File: config.mk
export PLATFORM = ihp-sg13g2
export DESIGN_NAME = count_ctrl
export DESIGN_NICKNAME = d
export VERILOG_FILES = /design/src/rtl/count_ctrl.sv
export SDC_FILE = /design/constraint.sdc
export NUM_CORES = 1
export LEC_CHECK = 0
export BUFFER_PORTS_ARGS = -buffer_cell sg13g2_buf_2
export CORE_ASPECT_RATIO = 1.75
export CORE_UTILIZATION = 25
export CTS_CLUSTER_SIZE = 7
export DETAILED_ROUTE_END_ITERATION = 12
export MAX_ROUTING_LAYER = Metal4
export PLACE_DENSITY = 0.39
export SKIP_LAST_GASP = 1
export SLEW_MARGIN = 10
export SYNTH_ARGS = -nofsm -noshare
export SYNTH_HDL_FRONTEND = slang
export SYNTH_SLANG_ARGS = --single-unit
File: constraint.sdc
create_clock -name clk -period 1.9 [get_ports clk]
set_input_delay 0 -clock clk [delete_from_list [all_inputs] [get_ports clk]]
set_output_delay 0 -clock clk [all_outputs]
set_load 0.02 [all_outputs]
File: src/rtl/count_ctrl.sv
// count_ctrl: command-driven sequencer around a WIDTH-bit up-counter.
// Commands START/STOP/RESUME/CLEAR arrive on a valid/ready handshake.
// The block counts from 0 to a programmable terminal count in one-shot
// or periodic mode, and emits a registered one-cycle match pulse.
module count_ctrl #(
  parameter int WIDTH = 32
) (
  input  logic             clk,
  input  logic             rst,
  input  logic             cmd_valid,
  output logic             cmd_ready,
  input  logic [1:0]       cmd_op,
  input  logic [WIDTH-1:0] cmd_data,
  input  logic             cmd_periodic,
  output logic [WIDTH-1:0] cnt,
  output logic             running,
  output logic             done,
  output logic             match,
  output logic [1:0]       dbg_state
);

  // Handshake: a command is accepted at a rising edge when cmd_valid and
  // cmd_ready are both high. cmd_ready is registered and drops for exactly
  // one cycle after every accept, so at most one command lands every two
  // cycles. The host must hold cmd_valid and the payload until accepted.

  typedef enum logic [1:0] {
    S_IDLE = 2'd0,
    S_RUN  = 2'd1,
    S_HOLD = 2'd2,
    S_DONE = 2'd3
  } state_t;

  localparam logic [1:0] OP_START  = 2'b00;
  localparam logic [1:0] OP_STOP   = 2'b01;
  localparam logic [1:0] OP_RESUME = 2'b10;
  localparam logic [1:0] OP_CLEAR  = 2'b11;

  state_t           r_state;
  logic [WIDTH-1:0] r_cnt;
  logic [WIDTH-1:0] r_limit;
  logic             r_periodic;
  logic             r_match;
  logic             r_ready;

  logic w_accept;
  logic w_at_limit;

  assign w_accept   = cmd_valid && r_ready;
  assign w_at_limit = (r_cnt == r_limit);

  // Single FSM: commands take precedence over counting at the same edge.
  always_ff @(posedge clk) begin
    if (rst) begin
      r_state    <= S_IDLE;
      r_cnt      <= '0;
      r_limit    <= '0;
      r_periodic <= 1'b0;
      r_match    <= 1'b0;
      r_ready    <= 1'b1;
    end else begin
      r_match <= 1'b0;
      if (w_accept) begin
        r_ready <= 1'b0;
        case (cmd_op)
          OP_START: begin
            r_limit    <= cmd_data;
            r_periodic <= cmd_periodic;
            r_cnt      <= '0;
            r_state    <= S_RUN;
          end
          OP_STOP: begin
            if (r_state == S_RUN) r_state <= S_HOLD;
          end
          OP_RESUME: begin
            if (r_state == S_HOLD) r_state <= S_RUN;
          end
          default: begin
            r_cnt   <= '0;
            r_state <= S_IDLE;
          end
        endcase
      end else begin
        r_ready <= 1'b1;
        if (r_state == S_RUN) begin
          if (w_at_limit) begin
            r_match <= 1'b1;
            if (r_periodic) begin
              r_cnt <= '0;
            end else begin
              r_state <= S_DONE;
            end
          end else begin
            r_cnt <= r_cnt + 1'b1;
          end
        end
      end
    end
  end

  assign cmd_ready = r_ready;
  assign cnt       = r_cnt;
  assign match     = r_match;
  assign running   = (r_state == S_RUN);
  assign done      = (r_state == S_DONE);
  assign dbg_state = r_state;

endmodule

## Word level (Yosys, flattened, before mapping)

Index checks and enable logic that the tools add are counted.
W data, S select, Z words.

- Bits in registers: 69
- Input bits: 38
- Output and inout port bits: 38

- $add $sub $neg: 1
- Equal/unequal tests: 11
- Muxes and demuxes: 14
- Bitwise operators: 1
- Reductions and logical operators: 9

Operator list:

| cell | number |
|---|---|
| $mux W32 | 5 |
| $add A32 B1 Y32 const B | 1 |
| $eq A32 B32 Y1 | 1 |
| $mux W2 | 6 |
| $eq A2 B2 Y1 const B | 3 |
| $ne A3 B3 Y1 const B | 2 |
| $pmux W2 S3 | 1 |
| $reduce_and A5 Y1 | 1 |
| $eq A2 B1 Y1 const B | 2 |
| $ne A2 B2 Y1 const B | 2 |
| $reduce_bool A2 Y1 | 2 |
| $reduce_and A3 Y1 | 1 |
| $reduce_or A3 Y1 | 1 |
| $logic_not A2 Y1 | 1 |
| $mux W1 | 2 |
| $ne A2 B1 Y1 const B | 1 |
| $reduce_and A2 Y1 | 1 |
| $reduce_or A2 Y1 | 1 |
| $logic_and A1 B1 Y1 | 1 |
| $not A1 Y1 | 1 |

## Logic depth before layout (Yosys ltp)

- Word-level depth: 4
- Gate-level depth with buffers: 10
- Gate-level depth less buffers: 6

## Least setup slack after synthesis

No wires, ideal clock.

- Path kind: flip-flop to flip-flop
- Start point: register r_cnt[0], in the netlist cnt[0]
- End point: register r_cnt[5], in the netlist cnt[5]
- Library setup time: 0.138 ns
- Arrival time: 1.413 ns
- Required time: 1.762 ns
- Slack: 0.349 ns
- Stages on the path, launching flop included: 11
- Buffers on the path: 4
- Clock period less this slack: 1.551 ns
- Path through: dfrbpq_1 > buf_8 > xor2_1 > nor4_1 > and4_1 > buf_2 > nand4_1 > buf_4 > buf_8 > mux2_1 > a221oi_1

- Longest elaborated chain between the ends: 4
- Elaborated cells between the ends (all ways): 7
- Classes of those cells: 1 x add/sub; 2 x eq/ne; 3 x mux; 1 x reduce/logical

RTL lines:

| what | RTL line | RTL |
|---|---|---|
| start: declaration | 40 | `logic [WIDTH-1:0] r_cnt;` |
| start signal: assignment | 94 | `r_cnt <= r_cnt + 1'b1;` |
| $add A32 B1 Y32 / $eq A32 B32 Y1 (equally long branches) | 94, 50 |  |
| $mux W32 | 86 | `if (w_at_limit) begin` |
| $mux W32 | 85 | `if (r_state == S_RUN) begin` |
| $mux W32 | 63 | `if (w_accept) begin` |

Several ways; a longest one is shown, not always the timed one. The select of a mux whose other input is x is not followed.
A chain may end at the register's enable or synchronous reset.

## Final worst setup path

- Start point: register r_cnt[10], in the netlist cnt[10]
- End point: register r_cnt[25], in the netlist cnt[25]

Same word-level chain as after synthesis.

==> out/results.tsv <==
metric	value	unit
ANT nets after route	0	
status	finished with violations	
Crit. End Element	flop	
Worst EP required	2050	ps
I/O Pins	76	
routed len/inst	28.72	µm
Crit Path Class	reg -> reg	
ys flop type	dfrbpq_1	
max-fanout violation count	1	
sequential power share	47.7	%
min-delay worst type	in -> reg	
DR vias	4271	
min Tclk post-route	1745	ps
Hold Fails Final Rpt	3	
Mapped Cells	512	
Peak VDD IR	4.015	mV
dpl hpwl	17300	µm
initial DRC count	185	
Switching Fraction	19.07	%
Comb pwr share	9.2	%
GP Congestion	0.6147	
Clk pin slew, worst setup/hold paths	30	ps
starting density of the core	25.45	%
MaxCap Viol Count	0	
largest net degree at the start of global routing	17	
post-synthesis cell type with the largest combined area	dfrbpq_1	
RSZ-0062 raised after global routing	false	
GR Overflow Total	0	
layout overhead on the synthesized area	33.64	%
Area contributors post-synth	dfrbpq_1 (43%), a21oi_1 (7.8%), nand2_1 (7.7%)	
initial antenna violation count	0	
standard-cell rows	61	
Pleak	1310	nW
layout net count	774	
# diodes	0	
#FFs+latches synth	69	
Multi-input gate area	3716	µm²
setup_tns	0	ps
first-pass GRT wire length	31950	µm
Clk pwr share	43.2	%
fmax	573.0	MHz
vias in the first global route	4512	
top-area cell type share of the netlist area	43.32	%
routed wire length	21390	µm
I/O Buffers	75	
root buf cell	buf_8	
share of cells above drive strength 1	14.36	%
Vias/cell	5.733	
syn_area_per_cell	15.24	µm²
P_int	3.468	mW
clock latency on the worst-skew pair	300	ps
CTS Buf Count	17	
Worst-Margin Slew	381.7	ps
critical-path maximum fanout	6	
Layout Utilization	34.02	%
H-Tree Depth	4	
Min Hold Slack	-3.620	ps
most frequent cells after synthesis	nand2_1 (83), dfrbpq_1 (69), a21oi_1 (67)	
clk sink count	69	
violated checks	negative hold slack, max-fanout violations	
Max Slew Vio Count	0	
Core Box Area	30660	µm²
headroom to the max-slew limit	84.78	%
GRT Total Usage	9.070	%
Post-Syn Area	7804	µm²
Critical Path Source Type	flop	
synth unique cells	30	
register area share after synthesis	43.32	%
most common cell in the netlist	nand2_1	
cell area power density	411.1	nW/µm²
first-pass iteration count of the detailed router	4	
FF/Latch Area	3380	µm²
Final setup viols	0	
Setup Skew	3.108	ps
drt drc	0	
number of filler cells placed in the layout	2061	
# Taps	0	
Die Area	45290	µm²
CTS tree	built	
switching power total	817.7	µW
Worst Path Arrival	1900	ps
Die Ht	268.7	µm
overall die width	168.6	µm
crit share post-route	91.85	%
Synth warnings	1	
Bufs on Longest Clock Path	2	
-- path summary, 6_finish.rpt --
kind                    from          to  slack [ps]  depth (start not counted)
hold / removal           rst     cnt[24]          -4                          3
hold reg to reg   r_periodic  r_periodic         300                          2
setup / recovery     cnt[10]     cnt[25]         150                          7
setup reg to reg     cnt[10]     cnt[25]         150                          7
-- per-stage QoR --
step,instances,power [mW],setup slack [ps],instance area (µm²)
6_report,745,4.287,154.9,10430
5_1_grt,745,4.438,2.611,10430
4_1_cts,743,4.321,94.66,10400
3_5_place_dp,678,2.407,108.5,8983
3_3_place_gp,678,2.403,89.06,8983
2_1_floorplan,580,2.288,349.1,8297
-- kinds of logic after synthesis --
family          Yosys count  share of synthesized area, %
buf+inv                  76                         9.114
mux                      15                         3.488
flops                    69                         43.32
compound gates          126                         16.23
other cells               1                       0.09300
simple gates            192                         21.62
xor+xnor                 33                         6.138
-- power groups by stage --
stage | Sequential (mW) | Clock (mW) | Combinational, mW
after floorplan | 2.06 | 0 | 0.229
after global placement | 2.06 | 0 | 0.342
after detailed placement | 2.06 | 0 | 0.344
after CTS | 2.04 | 1.89 | 0.391
after global routing | 2.05 | 1.96 | 0.434
final | 2.04 | 1.85 | 0.393
-- worst max-delay path, cell delays in order (launching register included) --
cell	delay, ps
dfrbpq_1	260
xor2_1	140
nor4_1	250
and4_1	250
nand4_1	220
buf_1	190
mux2_1	160
a221oi_1	130
-- what timing repair did --
item                       CTS  global route
hold endpoints to repair    36             0
setup buffers                0             2
resized for setup            0             1
setup endpoints to repair    0             9
hold buffers                37             0
-- routing by layer --
metal   GRT usage (%)  up-vias  wire length (µm)
Metal2          17.11     1970             12010
Metal1              -     2229                 -
Metal4        0.08943        0               407
Metal5              -        -                 0
Metal3          9.798       72              8975
-- cell usage in the layout, fill, tap and decap left out, types with 2 or more instances in the layout --
| master | n |
|---|---|
| buf_2 | 84 |
| nand2_1 | 83 |
| dfrbpq_1 | 69 |
| tiehi | 69 |
| a21oi_1 | 67 |
| buf_1 | 66 |
| dlygate4sd3_1 | 37 |
| o21ai_1 | 36 |
| inv_1 | 34 |
| xor2_1 | 32 |
| a221oi_1 | 22 |
| nand4_1 | 20 |
| nor2_1 | 17 |
| and2_1 | 16 |
| buf_16 | 16 |
| mux2_1 | 15 |
| nand3_1 | 14 |
| nor4_1 | 13 |
| nor3_1 | 7 |
| or3_1 | 5 |
| nor2b_1 | 4 |
| nand2b_1 | 4 |
| nor4_2 | 2 |
| and4_1 | 2 |
| and3_1 | 2 |
| buf_8 | 2 |
| buf_4 | 2 |
-- registers in the layout, summed over array words and instances, names as in the netlist --
name / cells
cnt: 32
dbg_state: 2
cmd_ready: 1
match: 1
r_limit: 32
r_periodic: 1
-- area by class of cell --
cell class,count,area share [%]
clock buffers,17,7.185
clock inverters,11,0.5741
inverters,23,1.200
multi-input cells,366,35.63
flip-flops and latches,69,32.41
tie cells,69,4.802
repair buffers,190,18.20
Power figures use the tool's default switching activity.
